**config.mk**
```make
export PLATFORM = asap7
export DESIGN_NAME = game_fsm_flat
export DESIGN_NICKNAME = d
export VERILOG_FILES = /design/src/rtl/game_pkg.sv /design/src/rtl/game_fsm_if.sv /design/src/rtl/sound_fifo.sv /design/src/rtl/game_fsm.sv /design/src/flat_wrapper.sv
export SDC_FILE = /design/constraint.sdc
export NUM_CORES = 1
export LEC_CHECK = 0
export ABC_AREA = 1
export BUFFER_PORTS_ARGS = -buffer_cell BUFx2_ASAP7_75t_R
export CAP_MARGIN = 0
export CORE_ASPECT_RATIO = 0.75
export CORE_MARGIN = 1
export CORE_UTILIZATION = 55
export CORNER = BC
export DETAILED_ROUTE_END_ITERATION = 12
export GPL_TIMING_DRIVEN = 0
export PLACE_DENSITY = 0.76
export SLEW_MARGIN = 10
export SYNTH_ARGS = -nofsm -noshare
export SYNTH_HDL_FRONTEND = slang
export SYNTH_SLANG_ARGS = --single-unit
```
**constraint.sdc**
```tcl
# times in ps, capacitances in fF
create_clock -name clk -period 270 [get_ports clk]
set_input_delay 13.5 -clock clk [delete_from_list [all_inputs] [get_ports clk]]
set_output_delay 13.5 -clock clk [all_outputs]
set_load 5 [all_outputs]
```
**src/rtl/game_pkg.sv**
```systemverilog
// Shared game types: the state seen by the renderer and the sound ids seen by the audio block.
package game_pkg;

    typedef enum logic [2:0] {
        MENU,
        PLAYING,
        PAUSED,
        DYING,
        GAME_OVER,
        WIN
    } state_t;

    typedef enum logic [2:0] {
        UI_PRESS,
        NEXTLEVEL,
        CRASH,
        CELEBRATION,
        GAMEOVER,
        PAUSE
    } sound_t;

    localparam int SND_W = 3;

endpackage

```
**src/rtl/game_fsm_if.sv**
```systemverilog
// Sound-request handshake between the game sequencer and the audio block.
interface game_fsm_if;
    import game_pkg::*;

    logic   snd_valid;
    sound_t snd_id;
    logic   snd_ready;

    modport master (output snd_valid, output snd_id, input snd_ready);
    modport slave  (input snd_valid, input snd_id, output snd_ready);
endinterface

```
**src/rtl/sound_fifo.sv**
```systemverilog
// Small sound-request FIFO. A push into a full FIFO is dropped and flagged,
// unless a pop frees the slot in the same cycle.
module sound_fifo #(
    parameter int DEPTH = 4,
    parameter int W     = 3
) (
    input  logic         clk,
    input  logic         reset,
    input  logic         push,
    input  logic [W-1:0] din,
    input  logic         pop,
    output logic [W-1:0] dout,
    output logic         empty,
    output logic         overflow
);
    localparam int AW = $clog2(DEPTH);
    localparam int CW = $clog2(DEPTH + 1);

    logic [W-1:0]  mem [DEPTH];
    logic [AW-1:0] wr_ptr;
    logic [AW-1:0] rd_ptr;
    logic [CW-1:0] count;
    logic          full;
    logic          do_push;
    logic          do_pop;

    assign full    = (count == CW'(DEPTH));
    assign empty   = (count == '0);
    assign do_pop  = pop & ~empty;
    assign do_push = push & (~full | do_pop);
    assign dout    = empty ? '0 : mem[rd_ptr];

    // Pointers, occupancy and the sticky drop flag.
    always_ff @(posedge clk or posedge reset) begin
        if (reset) begin
            wr_ptr   <= '0;
            rd_ptr   <= '0;
            count    <= '0;
            overflow <= 1'b0;
        end else begin
            if (do_push) wr_ptr <= wr_ptr + AW'(1);
            if (do_pop)  rd_ptr <= rd_ptr + AW'(1);
            case ({do_push, do_pop})
                2'b10:   count <= count + CW'(1);
                2'b01:   count <= count - CW'(1);
                default: count <= count;
            endcase
            if (push & full & ~do_pop) overflow <= 1'b1;
        end
    end

    // Storage needs no reset: dout is masked while empty.
    always_ff @(posedge clk) begin
        if (do_push) mem[wr_ptr] <= din;
    end

endmodule

```
**src/rtl/game_fsm.sv**
```systemverilog
// Game sequencer: button edge detection, game state, level/lives bookkeeping,
// timed death phase and sound-request generation into a small FIFO.
module game_fsm
    import game_pkg::*;
#(
    parameter int NUM_LEVELS  = 16,
    parameter int LIVES       = 3,
    parameter int DEAD_CYCLES = 50_000_000,
    parameter int SND_DEPTH   = 4
) (
    input  logic                            clk,
    input  logic                            reset,
    input  logic                            start,
    input  logic                            pause,
    input  logic                            collision,
    input  logic                            reached_end,
    output state_t                          state,
    output logic [$clog2(NUM_LEVELS)-1:0]   level,
    output logic [$clog2(LIVES+1)-1:0]      lives,
    output logic                            respawn,
    game_fsm_if.master                      snd,
    output logic                            snd_overflow
);
    localparam int LVL_W = $clog2(NUM_LEVELS);
    localparam int LIV_W = $clog2(LIVES + 1);
    localparam int TMR_W = (DEAD_CYCLES > 1) ? $clog2(DEAD_CYCLES) : 1;

    localparam logic [LVL_W-1:0] LAST_LEVEL = LVL_W'(NUM_LEVELS - 1);
    localparam logic [LIV_W-1:0] LIVES_INIT = LIV_W'(LIVES);
    localparam logic [TMR_W-1:0] TMR_INIT   = TMR_W'(DEAD_CYCLES - 1);

    logic             start_q, pause_q, end_q;
    logic             start_edge, pause_edge, end_edge;
    state_t           state_n;
    logic [LVL_W-1:0] level_n;
    logic [LIV_W-1:0] lives_n;
    logic [TMR_W-1:0] timer, timer_n;
    logic             respawn_n;
    logic             push;
    sound_t           push_id;
    logic [SND_W-1:0] fifo_dout;
    logic             fifo_empty;

    assign start_edge = start & ~start_q;
    assign pause_edge = pause & ~pause_q;
    assign end_edge   = reached_end & ~end_q;

    // State, counters, respawn strobe and button history registers.
    always_ff @(posedge clk or posedge reset) begin
        if (reset) begin
            state   <= MENU;
            level   <= '0;
            lives   <= LIVES_INIT;
            timer   <= '0;
            respawn <= 1'b0;
            start_q <= 1'b0;
            pause_q <= 1'b0;
            end_q   <= 1'b0;
        end else begin
            state   <= state_n;
            level   <= level_n;
            lives   <= lives_n;
            timer   <= timer_n;
            respawn <= respawn_n;
            start_q <= start;
            pause_q <= pause;
            end_q   <= reached_end;
        end
    end

    // Next-state logic; the if/else order sets event priority and at most one sound per cycle.
    always_comb begin
        state_n   = state;
        level_n   = level;
        lives_n   = lives;
        timer_n   = timer;
        respawn_n = 1'b0;
        push      = 1'b0;
        push_id   = UI_PRESS;
        case (state)
            MENU: begin
                if (start_edge) begin
                    state_n   = PLAYING;
                    level_n   = '0;
                    lives_n   = LIVES_INIT;
                    respawn_n = 1'b1;
                    push      = 1'b1;
                    push_id   = UI_PRESS;
                end
            end
            PLAYING: begin
                if (collision) begin
                    push = 1'b1;
                    if (lives > LIV_W'(1)) begin
                        state_n = DYING;
                        lives_n = lives - LIV_W'(1);
                        timer_n = TMR_INIT;
                        push_id = CRASH;
                    end else begin
                        state_n = GAME_OVER;
                        lives_n = '0;
                        push_id = GAMEOVER;
                    end
                end else if (end_edge) begin
                    push = 1'b1;
                    if (level == LAST_LEVEL) begin
                        state_n = WIN;
                        push_id = CELEBRATION;
                    end else begin
                        level_n   = level + LVL_W'(1);
                        respawn_n = 1'b1;
                        push_id   = NEXTLEVEL;
                    end
                end else if (pause_edge) begin
                    state_n = PAUSED;
                    push    = 1'b1;
                    push_id = PAUSE;
                end
            end
            PAUSED: begin
                if (pause_edge) begin
                    state_n = PLAYING;
                    push    = 1'b1;
                    push_id = PAUSE;
                end
            end
            DYING: begin
                if (timer == '0) begin
                    state_n   = PLAYING;
                    respawn_n = 1'b1;
                end else begin
                    timer_n = timer - TMR_W'(1);
                end
            end
            GAME_OVER, WIN: begin
                if (start_edge) begin
                    state_n = MENU;
                    push    = 1'b1;
                    push_id = UI_PRESS;
                end
            end
            default: state_n = MENU;
        endcase
    end

    sound_fifo #(
        .DEPTH (SND_DEPTH),
        .W     (SND_W)
    ) u_sound_fifo (
        .clk      (clk),
        .reset    (reset),
        .push     (push),
        .din      (push_id),
        .pop      (snd.snd_ready),
        .dout     (fifo_dout),
        .empty    (fifo_empty),
        .overflow (snd_overflow)
    );

    assign snd.snd_valid = ~fifo_empty;
    assign snd.snd_id    = sound_t'(fifo_dout);

endmodule

```
**src/flat_wrapper.sv**
```systemverilog
// flat-port wrapper written by rule: the top's interface ports become plain ports
module game_fsm_flat import game_pkg::*;
#(
    parameter int NUM_LEVELS  = 16,
    parameter int LIVES       = 3,
    parameter int DEAD_CYCLES = 50_000_000,
    parameter int SND_DEPTH   = 4
)
  (clk, reset, start, pause, collision, reached_end, state, level, lives, respawn, snd_overflow, snd_snd_valid, snd_snd_id, snd_snd_ready);
  game_fsm_if snd_i ();
  input  logic clk;
  input  logic reset;
  input  logic start;
  input  logic pause;
  input  logic collision;
  input  logic reached_end;
  output state_t state;
  output logic [$clog2(NUM_LEVELS)-1:0] level;
  output logic [$clog2(LIVES+1)-1:0] lives;
  output logic respawn;
  output logic snd_overflow;
  output wire logic [$bits(snd_i.snd_valid)-1:0] snd_snd_valid;
  output wire logic [$bits(snd_i.snd_id)-1:0] snd_snd_id;
  input wire logic [$bits(snd_i.snd_ready)-1:0] snd_snd_ready;
  assign snd_snd_valid = snd_i.snd_valid;
  assign snd_snd_id = snd_i.snd_id;
  assign snd_i.snd_ready = snd_snd_ready;
  game_fsm #(.NUM_LEVELS(NUM_LEVELS), .LIVES(LIVES), .DEAD_CYCLES(DEAD_CYCLES), .SND_DEPTH(SND_DEPTH)) u_core (.clk(clk), .reset(reset), .start(start), .pause(pause), .collision(collision), .reached_end(reached_end), .state(state), .level(level), .lives(lives), .respawn(respawn), .snd(snd_i), .snd_overflow(snd_overflow));
endmodule
```
==> results.txt, run 1 <==
The minimum clock period after layout works out to 249 ps. In this run the worst hold path is classified as in -> reg. In this run, CTS created clock tree buffers numbering 9.

The starting density of the core came out at 0.559. Most frequent cell on the critical path: NAND2x2. The analysis attributes to cell leakage a power of 38.2 nW. The type of element capturing the critical path is a flip-flop.

The synthesis warning total is 1. Entering global routing, the biggest net connects 19 pins. The total of flip-flops plus latches after synthesis was 59; the per-instance average area after synthesis was 0.133 µm².

The logs give 32 for the post-synthesis cell type count and 147 µm² for the floorplan die area. Relative max-transition margin: 0.831. The number of buffers and inverters on the critical path is 3. Along the worst path, the maximum fanout reaches 10. Power spread over the standard cell area amounts to 29300 nW/µm².

22 I/O pins were placed. The tools report the total negative setup slack as 0 ps. The pin slew with the least headroom to its limit works out to 54.1 ps. The half-perimeter wire length after placement is 709 µm, and the largest voltage drop on the vdd net is 7170 µV. Most instantiated library cell after synthesis: NAND2x1.

The flow ran to the end, and the final reports show no timing, DRC or antenna violations. The final count of hold timing violations was 0; the number of filler instances in the final layout was 536. The tools report the weighted congestion at the end of routability-driven global placement as 0.568. The most instantiated flip-flop cell in the synthesis netlist was DFFASRHQNx1. Buffers placed on the I/O ports in this run total 20. The via density per instance was 6.28; the number of max-capacitance violations reported was 0.

The H-tree was split into 3 levels. After synthesis, the cell types taking the most area are DFFASRHQNx1 32%, NAND2x1 9.9%, NOR2x1 7.9%. For this run, design rule violations remaining after detail routing come to 0.

After synthesis, the most frequently instantiated cells are 64 x NAND2x1, 61 x INVx1, 51 x NOR2x1, 47 x DFFASRHQNx1, 30 x OAI21x1. Setup repair after global routing left no endpoint under its margin. The antenna diode instance count was 0; the placeable core region was 101 µm². The tree built by TritonCTS fans out to 59 sinks.

Net total in the final layout: 534. The signal on the critical path passes through NAND2x1 > NOR2x2 > NAND2x2 > NOR2x2 > NAND2x2 > OAI21x1 > BUFx6f > NAND2x2 > INVx6 > BUFx12f > AOI21x1. The worst path arrival time is 281 ps, and the total wirelength of the detailed-routed design is 946 µm. The worst clock skew was 2.75 ps. Synthesis produced 423 cells. The slowest stage of the critical path belongs to the cell DFFASRHQNx1. The via count of the first global-routing pass is 3588, and the clock latency on the worst-skew pair is 46 ps. At the worst endpoint, the required time is 302 ps. The fraction of layout cells with a size suffix above 1 is 0.242.

The tools report the via total after detailed routing as 3741. Clock-pin slew was measured on the worst setup and hold paths at 16 ps. The worst setup path is launched from a flip-flop. Overall global routing resource usage: 0.0832. TritonCTS built the clock tree. Total overflow reported by the global router: 0. The biggest cell delay along the critical path was 54 ps; the minimum setup slack after placement was 8.26 ps.

Period utilization: 0.924. Summing every instance area after synthesis gives 56.4 µm². After layout, the worst setup slack is 20.7 ps. The kind of cell with the highest combined delay on the critical path was simple AND/OR/NAND/NOR gates.

The logs give 32 for the number of core rows and 1600 µm for the global-route wire length before repair. The first routing iteration left 45 violations. Measured along the x axis, the die boundary spans 13.7 µm. The library cell occupying the most area in the post-synthesis netlist is DFFASRHQNx1. Clock tree synthesis selected as its root buffer the cell BUFx4. The first detailed-routing pass took 2 iterations.

The portion of synthesized cell area occupied by the leading cell type was 0.316; the async set or reset register ratio after synthesis was 0.797. The sequential area share after synthesis was 0.378; the max-slew violation count was 0. The area growth from synthesis to layout is 19.1%. The kind of critical path was reg -> reg. Setup violations remaining at the end of the flow were counted as 0. The clock tree buffer depth is 2. The height of the chip is 10.8 µm, and the maximum operating frequency is 4010 MHz. The count of antenna-violating nets left after detailed routing was 0; the per-cell routed wire length was 1.59 µm.
per-layer routing:
layer | wire length, µm | up-vias | global-route usage
M2 | 416 | 2079 | 0.198
M1 | - | 1496 | -
M4 | 63 | 22 | 0.0257
M6 | 0 | 0 | 0
M3 | 447 | 144 | 0.159
M5 | 19 | 0 | 0.0238
M7 | 0 | - | 0
worst register-to-register path, stage delays in order, from the launching register on:
cell and delay, ps:
DFFASRHQNx1 54, NAND2x1 21, NOR2x2 19, NAND2x2 20
NOR2x2 11, NAND2x2 13, OAI21x1 10, BUFx6f 20
NAND2x2 20, INVx6 14, BUFx12f 21, AOI21x1 12
path summary, 6_finish.rpt:
| check | slack, ps | to | startpoint | cells past startpoint |
|---|---|---|---|---|
| setup reg to reg | 21 | u_core.timer[15]$_DFFE_PP0P_ | u_core.timer[2]$_DFFE_PP0P_ | 11 |
| setup / recovery | 21 | u_core.timer[15]$_DFFE_PP0P_ | u_core.timer[2]$_DFFE_PP0P_ | 11 |
| hold / removal | 3 | u_core.pause_q$_DFF_PP0_ | pause | 4 |
| max in group asynchronous | 197 | u_core.lives[1]$_DFFE_PP1P_ | reset | 7 |
| hold reg to reg | 37 | u_core.u_sound_fifo.overflow$_DFFE_PP0P_ | u_core.u_sound_fifo.overflow$_DFFE_PP0P_ | 1 |
| min in group asynchronous | 5 | u_core.u_sound_fifo.rd_ptr[0]$_DFFE_PP0P_ | reset | 5 |
power breakdown:
group / internal, mW / switching (mW)
Clock: 0.280 / 0.135
Combinational: 0.400 / 0.597
Sequential: 0.458 / 0.101
Total: 1.14 / 0.832
layout by cell type (no fill, tap or decap), types with 10 or more instances in the layout:
cell type and n:
BUFx3 14, OAI21x1 30, BUFx2 39, AND2x2 10, NAND2x1 63, DFFASRHQNx1 47, NOR2x1 51, AO21x1 23
AOI21x1 27, XOR2x2 14, DFFHQNx1 12, TIEHIx1 47, NAND3x1 16, INVx1 61
final cells by class:
cell class	instances	area (µm²)	share of cell area
tie cells	47	2.06	0.0306
inverters	64	2.92	0.0434
repair buffers	47	3.99	0.0595
plain buffers	12	1.21	0.0180
clock inverters	2	0.146	0.00217
multi-input cells	287	31.0	0.461
clock buffers	14	2.70	0.0402
well taps	64	1.87	0.0278
flip-flops and latches	59	21.3	0.317
repair_timing:
| action | in CTS | in global routing |
|---|---|---|
| hold buffers | 12 | 0 |
| endpoints found under the setup margin | 0 | 10 |
| setup buffers | 0 | 12 |
| gates resized for setup | 0 | 1 |
| hold endpoints to repair | 8 | 0 |
state kept, by name (all words and copies together) (netlist names):
name and flops:
u_core.start_q 1, u_core.lives 2, u_core.u_sound_fifo.mem 12, u_core.state 3, u_core.u_sound_fifo.wr_ptr 2, u_core.end_q 1, u_core.u_sound_fifo.overflow 1, u_core.level 4
u_core.pause_q 1, u_core.timer 26, u_core.respawn 1, u_core.u_sound_fifo.count 3, u_core.u_sound_fifo.rd_ptr 2
through the flow:
stage | util | hold WS, ps | area, µm² | total power, mW | cells
2_1_floorplan | - | 3.53 | 58.4 | 1.40 | 469
3_3_place_gp | 0.612 | 15.4 | 61.7 | 1.51 | 553
3_5_place_dp | 0.618 | 15.6 | 62.3 | 1.53 | 556
4_1_cts | 0.655 | 0.309 | 66.0 | 1.94 | 584
5_1_grt | 0.666 | 0.212 | 67.2 | 2.03 | 596
6_report | 0.666 | 2.71 | 67.2 | 1.97 | 596
logic make-up after synthesis:
| kind of cell | synth area share |
|---|---|
| compound gates | 0.182 |
| flops | 0.378 |
| simple gates | 0.312 |
| other cells | 0.000776 |
| buf+inv | 0.0732 |
| xor+xnor | 0.0540 |
Power figures use the tool's default switching activity.
==> run 2, diff against run 1 <==
- PLACE_DENSITY: 0.76 -> 0.75
==> run 2 against run 1 <==
  * Register-to-register slack worse by 13 ps
  * Die area did not move
  * Combinational power is 3.4% lower
  * First-iteration DRC count rose by 31%
  * Hold slack better by 0.40 ps
  * Critical path depth stayed put
  * Worst setup slack worse by 13 ps
  * Clock power is 17% lower
  * Critical path type unchanged
  * Largest cell class unchanged
  * Largest power group unchanged
==> results.txt, run 2 (same netlist as run 1, synthesis figures left out) <==
The logs give 32 (unchanged) for the number of core rows and 3 (unchanged) for the deepest level of the CTS H-tree. The critical path is of the reg -> reg type. The detailed-routing iteration count for the pre-antenna-repair pass is 3 (+1), and the core occupancy in the finished layout is 0.655 (-0.0116). The CTS clock-pin slew for the worst setup and hold paths is 15 ps (about the same). The global routing usage on M4 was 0.0270 (+0.00133); the total power was 1.87 mW (-5.1%). The per-cell routed wire length is 1.55 µm (-2.2%), and the placeable core region is 101 µm² (unchanged).

The tools report the DRC violations left as 0 (unchanged). The area added between synthesis and finish is 17.0%. The type of element capturing the critical path was a flip-flop.

The count of placed standard cells in the final layout, fillers left out came out at 589 (-1.2%). The leading cell type in the layout, fill and taps excluded was NAND2x1. The endpoint identified for the worst register-to-register timing path is u_core.timer[15]$_DFFE_PP0P_. The power share of the clock group is 0.184 (-0.027). The via density per instance is 6.28 (about the same), and the count of input and output buffers is 20 (unchanged). The flow ran to the end, and the final reports show no timing, DRC or antenna violations.

The buffer cell driving the clock tree root was BUFx4. The total negative setup slack was 0 ps (unchanged). The run gives 3514 (-2.1%) as the via count of the first global-routing pass. The tools report the relative max-transition margin as 0.826 (-0.00501). The end of the critical path is u_core.timer[15]$_DFFE_PP0P_.

Placed cell count: 556 (unchanged). Critical path startpoint: u_core.timer[2]$_DFFE_PP0P_. Net switching component of the power: 0.815 mW (-2.1%). The logs give 3810 MHz (-4.9%) for the maximum operating frequency and 2 (unchanged) for the clock tree buffer depth. The tools report the relative contribution of sequential cells to total power as 0.301 (+0.017). The worst clock skew came out at 3.57 ps (+0.824 ps). The register with the most flip-flops is u_core.timer.

The via total after detailed routing was 3697 (-1.2%). Height of the chip: 10.8 µm (unchanged). The class of the most critical hold timing path was in -> reg. The worst path arrival time is 294 ps (+12 ps), and the cell area power density is 28300 nW/µm² (-3.5%). The tools report the net total in the final layout as 527 (-1.3%).

The minimum setup slack among reg-to-reg paths came out at 8 ps (-13 ps). TritonCTS built the clock tree. The tools report the weighted congestion at the end of routability-driven global placement as 0.565 (-0.42%).

The run gives 706 µm (-0.41%) as the half-perimeter wire length after placement. The tools report the nature of the critical path startpoint as a flip-flop. The run gives 7900 µV (+10%) as the largest voltage drop on the vdd net. The starting density of the core was 0.559 (unchanged); the max-slew violation count was 0 (unchanged). The pin slew with the least headroom to its limit is 55.7 ps (+1.60 ps), and the TritonCTS buffer count is 9 (unchanged). The total of endpoints with negative setup slack in the final report came out at 0 (unchanged). The number of flip-flops in the largest register is 26 (unchanged), and the static leakage is 37.0 nW (-3.2%).

Part of the total power dissipated in combinational logic: 0.515 (+0.009). The global-route wire length before repair was 1590 µm (-0.31%). Antenna diode instance count: 0 (unchanged).

In the final layout, the registers with the most flip-flops are u_core.timer x26, u_core.u_sound_fifo.mem x12, u_core.level x4. The minimum clock period after layout came out at 262 ps (+13.0 ps). The total wirelength of the detailed-routed design came out at 914 µm (-3.4%). The final count of hold timing violations came out at 0 (unchanged).

The startpoint identified for the worst register-to-register timing path is u_core.timer[2]$_DFFE_PP0P_. The run gives 302 ps (about the same) as the data required time at the worst endpoint. The highest-utilization routing layer at the global route stage is M2. The period utilization is 0.971 (+0.0480), and the number of filler instances in the final layout is 538 (+0.37%).

Setup repair after global routing left no endpoint under its margin. The count of antenna-violating nets left after detailed routing was 0 (unchanged); the M2 global-route usage was 0.204 (+0.00549). The die width was 13.7 µm (unchanged); the number of max-capacitance violations reported was 0 (unchanged). The tools report the largest net degree at the start of global routing as 18 (-1). Number of top-level design ports: 22 (unchanged). The global-route M3 utilization came out at 0.155 (-0.00477).

Internal power contribution: 1.05 mW (-7.4%). The clock latency on the worst-skew pair is 46 ps (about the same), and the worst reg2reg path depth is 11 (unchanged). The TritonCTS sink count was 59 (unchanged). The overall global routing resource usage is 0.0831 (-0.000129), and the peak fanout along the critical path is 10 (unchanged). The total overflow reported by the global router is 0 (unchanged).

The net switching share of the total power is 0.436 (+0.0136), and the fraction of layout cells with a size suffix above 1 is 0.232 (-0.0101). For the floorplan die area, the log shows 147 µm² (unchanged). The placed standard-cell area was 62.3 µm² (about the same).

In the layout the commonest cells are 63 x NAND2x1, 61 x INVx1, 51 x NOR2x1, 47 x DFFASRHQNx1, 47 x TIEHIx1. The run gives 66.0 µm² (-1.7%) as the design area. The tools report the number of DRC markers in iteration 0 as 59 (+31%).
run 2: what timing repair did:
item	4_1_cts	5_1_grt
setup buffers	0	5
gates resized for setup	0	1
setup endpoints to repair	0	10
endpoints found under the hold margin	8	0
hold buffers	12	0
run 2: worst min-delay path by stage:
stage	startpoint	endpoint	slack, ps	cells after the start
2_1_floorplan	reached_end	u_core.end_q$_DFF_PP0_	4	0
3_3_place_gp	start	u_core.start_q$_DFF_PP0_	15	1
3_5_place_dp	start	u_core.start_q$_DFF_PP0_	15	1
4_1_cts	start	u_core.start_q$_DFF_PP0_	1	4
5_1_grt	reached_end	u_core.end_q$_DFF_PP0_	0.5	4
6_report	reached_end	u_core.end_q$_DFF_PP0_	3	4
run 2: per-stage QoR:
stage / setup slack (ps) / hold WS (ps)
2_1_floorplan: 30.4 / 3.53
3_3_place_gp: 11.0 / 15.3
3_5_place_dp: 9.11 / 15.4
4_1_cts: 6.11 / 1.15
5_1_grt: 0.168 / 0.479
6_report: 7.70 / 3.11
run 2: power groups by stage:
stage                     Sequential (mW)  Clock [mW]  Combinational, mW
after global routing                0.570       0.358               1.01
after global placement              0.572           0              0.939
final                               0.562       0.344              0.962
after CTS                           0.563       0.348              0.960
after floorplan                     0.562           0              0.836
after detailed placement            0.573           0              0.953
run 2: layout make-up:
| cell class | count | area, µm² | area share |
|---|---|---|---|
| inverter | 64 | 2.92 | 0.0442 |
| tap | 64 | 1.87 | 0.0283 |
| timing repair buffer | 40 | 3.35 | 0.0508 |
| sequential | 59 | 21.3 | 0.323 |
| clock buffer | 15 | 2.25 | 0.0340 |
| tie | 47 | 2.06 | 0.0312 |
| multi-input combinational | 287 | 31.0 | 0.469 |
| clock inverter | 1 | 0.0729 | 0.00110 |
| buffer | 12 | 1.21 | 0.0183 |
run 2: routing by layer:
metal,wire length [µm],share of wire
M7,0,0
M6,0,0
M5,17,0.019
M4,67,0.073
M3,421,0.46
M2,407,0.45
run 2: worst max-delay path, stage by stage, from the launching register on:
cell,delay (ps)
DFFASRHQNx1,54
NAND2x1,21
NOR2x2,19
NAND2x2,19
NOR2x2,11
NAND2x2,13
OAI21x1,9
BUFx6f,19
NAND2x2,27
INVx6,15
BUFx12f,20
AOI21x1,9
==> run 3, diff against run 2 <==
- PLACE_DENSITY: 0.75 -> 0.78
- clock period: 270 -> 240 ps (I/O delays scaled with it)
==> run 3 against run 2 <==
  * The run now ends with hold timing unresolved
  * Clock power up 6.1%
  * Sequential share of layout area down 0.78 points
  * Non-clock buffer count up 23
  * Via count up 2.4%
  * Combinational power up 21%
  * Critical path depth down 3
  * Sequential power up 11%
  * Maximum frequency up 14%
  * Utilization up 1.6 points
  * First-iteration DRC count down 10%
  * Flip-flop and latch count unchanged
  * Worst setup slack better by 2.8 ps
  * Largest cell class unchanged
  * Largest power group unchanged
  * Highest routed layer unchanged
==> results.txt, run 3 (same netlist as run 1, synthesis figures left out) <==
The checks that failed: hold timing. The number of max-capacitance violations reported came out at 0 (unchanged). Destination of the worst register-to-register timing path: u_core.u_sound_fifo.mem[3][2]$_DFFE_PP_.

The run gives 0 (unchanged) as the count of antenna-violating nets left after detailed routing. The kind of critical path is reg -> reg. Per-cell routed wire length: 1.56 µm (+0.77%).

The pin slew with the least headroom to its limit was 191 ps (+135 ps). The worst path arrival time was 264 ps (-30 ps). Compared with the post-synthesis result, the final layout area differs by 19.9%. The run gives 32 (unchanged) as the number of core rows. The flow ran to the end, but the final reports show violations. The via count of the first global-routing pass came out at 3467 (-1.3%).

The placed standard-cell area was 61.7 µm² (-0.91%). Buffer cell driving the clock tree root: BUFx4. The half-perimeter wire length after placement was 678 µm (-4.1%); the fraction of layout cells with a size suffix above 1 was 0.272 (+0.0395). The tools report the static leakage as 39.2 nW (+6.1%). The floorplan die area came out at 147 µm² (unchanged). The minimum clock period after layout was 230 ps (-32.8 ps); the clock latency on the worst-skew pair was 46 ps (about the same). In the layout the commonest cells are 63 x NAND2x1, 58 x INVx1, 50 x NOR2x1, 47 x DFFASRHQNx1, 47 x TIEHIx1. The peak fanout along the critical path is 6 (-4), and the worst hold margin is -7.11 ps (-10.2 ps). For the largest voltage drop on the vdd net, the log shows 7340 µV (-7.0%). For the global-route wire length before repair, the log shows 1570 µm (-1.3%). The path class of the tightest hold or removal check is in -> async. The clock tree buffer depth is 2 (unchanged), and the total negative setup slack is 0 ps (unchanged). The biggest cell delay along the critical path is 56 ps (+2 ps). The register with the most flip-flops in the final layout is u_core.timer. The number of top-level design ports is 22 (unchanged), and the cell area power density is 31800 nW/µm² (+12%). The tools report the deepest level of the CTS H-tree as 3 (unchanged).

Traced cell by cell, the critical path runs through INVx2 > NAND3x1 > AOI21x1 > OAI21x1 > NOR2x1 > NAND2x1 > NAND2x1 > OAI21x1. Following the worst setup path forward leads to its endpoint at u_core.u_sound_fifo.mem[3][2]$_DFFE_PP_. The net total in the final layout is 550 (+4.4%), and the maximum operating frequency is 4360 MHz (+14%). The via density per instance is 6.19 (-1.4%), and the total wirelength of the detailed-routed design is 957 µm (+4.7%).

Library cell contributing the largest single delay on the critical path: DFFASRHQNx1. The antenna diode instance count came out at 0 (unchanged). The leading cell type in the layout, fill and taps excluded was NAND2x1. The overall global routing resource usage is 0.0829 (-0.000206).

The largest net degree at the start of global routing was 48 (+30); the relative max-transition margin was 0.405 (-0.421). The weighted congestion at the end of routability-driven global placement was 0.569 (+0.76%); the starting density of the core was 0.559 (unchanged). The run gives 453 µm (+7.6%) as the routed wire length on M3. The largest registers in the layout are u_core.timer x26, u_core.u_sound_fifo.mem x12, u_core.level x4.

The number of filler instances in the final layout was 515 (-4.3%). The critical path buffer and inverter count was 1 (-2); the number of flip-flops in the largest register was 26 (unchanged). In this design, the largest share of critical-path delay is due to simple AND/OR/NAND/NOR gates.

The via total after detailed routing is 3786 (+2.4%). The run gives 2.15 mW (+15%) as the total power. The number of DRC markers in iteration 0 was 53 (-10%); the TritonCTS sink count was 59 (unchanged). The tools report the area used by sequential logic in the layout as 21.3 µm² (unchanged).

In this run the critical register-to-register path is launched from u_core.state[0]$_DFFE_PP0P_. The tools report the total of endpoints with negative setup slack in the final report as 0 (unchanged). The TritonCTS buffer count is 9 (unchanged). The die width came out at 13.7 µm (unchanged).

The max-slew violation count was 0 (unchanged). STA classifies the critical path startpoint as a flip-flop. The count of input and output buffers was 20 (unchanged); the data required time at the worst endpoint was 275 ps (-27 ps). The depth of the critical timing path with buffers and inverters included is 8 (-3). The minimum setup slack among reg-to-reg paths was 10 ps (+3 ps); the design area was 67.6 µm² (+2.5%). Detailed-routing iteration count for the pre-antenna-repair pass: 3 (unchanged). The tools report the routed length on M4 as 77 µm (+15%). The tools report the area taken by multi-input logic gates as 31.0 µm² (+0.19%).

The period utilization came out at 0.956 (-0.0152). The worst reg2reg path depth came out at 8 (-3). Type of element capturing the critical path: a flip-flop.

The height of the chip came out at 10.8 µm (unchanged). The critical path startpoint was u_core.state[0]$_DFFE_PP0P_. TritonCTS built the clock tree. Setup repair after global routing left no endpoint under its margin.

Total overflow reported by the global router: 0 (unchanged). The CTS clock-pin slew for the worst setup and hold paths was 16 ps (about the same); the placeable core region was 101 µm² (unchanged). The run gives 6 (+6) as the final count of hold timing violations. The M2 wire length came out at 409 µm (+0.49%). The DRC violations left was 0 (unchanged).

The run gives 2.74 ps (-0.827 ps) as the worst clock skew.
run 3: changes by cell type in the layout (fill, tap and decap cells not counted), sizes merged:
cell	delta
BUF	+20
INV	+3
run 3: worst min-delay path by stage:
stage                                                to  cells after the start     startpoint
2_1_floorplan                    u_core.end_q$_DFF_PP0_                      0    reached_end
3_3_place_gp                   u_core.start_q$_DFF_PP0_                      1          start
3_5_place_dp                   u_core.start_q$_DFF_PP0_                      1          start
4_1_cts        u_core.u_sound_fifo.overflow$_DFFE_PP0P_                      5  snd_snd_ready
5_1_grt                     u_core.timer[9]$_DFFE_PP0P_                      2          reset
6_report                   u_core.timer[10]$_DFFE_PP0P_                      2          reset
run 3: final cells by class:
type	count	area share
multi-input combinational	287	0.459
inverter	64	0.0438
tap	64	0.0276
timing repair buffer	63	0.0746
clock buffer	12	0.0270
sequential	59	0.315
buffer	12	0.0179
tie	47	0.0304
clock inverter	4	0.00496
run 3: metal layers:
| metal | GRT usage | vias to the layer above | share of wire |
|---|---|---|---|
| M1 | - | 1528 | - |
| M2 | 0.200 | 2097 | 0.43 |
| M3 | 0.157 | 144 | 0.47 |
| M4 | 0.0281 | 17 | 0.080 |
| M5 | 0.0209 | 0 | 0.018 |
| M6 | 0 | 0 | 0 |
| M7 | 0 | - | 0 |
run 3: stage by stage:
| step | setup slack, ps | cells | utilization | hold slack, ps |
|---|---|---|---|---|
| after floorplan | 0.393 | 469 | - | 2.03 |
| after global placement | -18.3 | 553 | 0.612 | 13.9 |
| after detailed placement | -21.2 | 553 | 0.613 | 14.0 |
| after CTS | -0.341 | 589 | 0.650 | 2.21 |
| after global routing | 1.02 | 612 | 0.671 | 2.19 |
| final | 10.5 | 612 | 0.671 | -7.11 |
run 3: where the power goes:
group / internal [mW] / switching [mW] / total [mW] / leakage (nW)
clock: 0.211 / 0.154 / 0.365 / 1.84
sequential: 0.516 / 0.107 / 0.623 / 7.50
combinational: 0.473 / 0.689 / 1.16 / 29.9
run 3: repair_timing:
action / in CTS / in global routing
endpoints found under the hold margin: 3 / 0
gates resized for setup: 2 / 2
hold buffers: 12 / 0
endpoints found under the setup margin: 19 / 21
pin swaps: 1 / 7
setup buffers: 8 / 23
run 3: worst reg2reg max path, stage by stage (launching register included):
cell and delay (ps):
DFFASRHQNx1 56, INVx2 19, NAND3x1 30, AOI21x1 19, OAI21x1 22, NOR2x1 21, NAND2x1 31, NAND2x1 14
OAI21x1 7
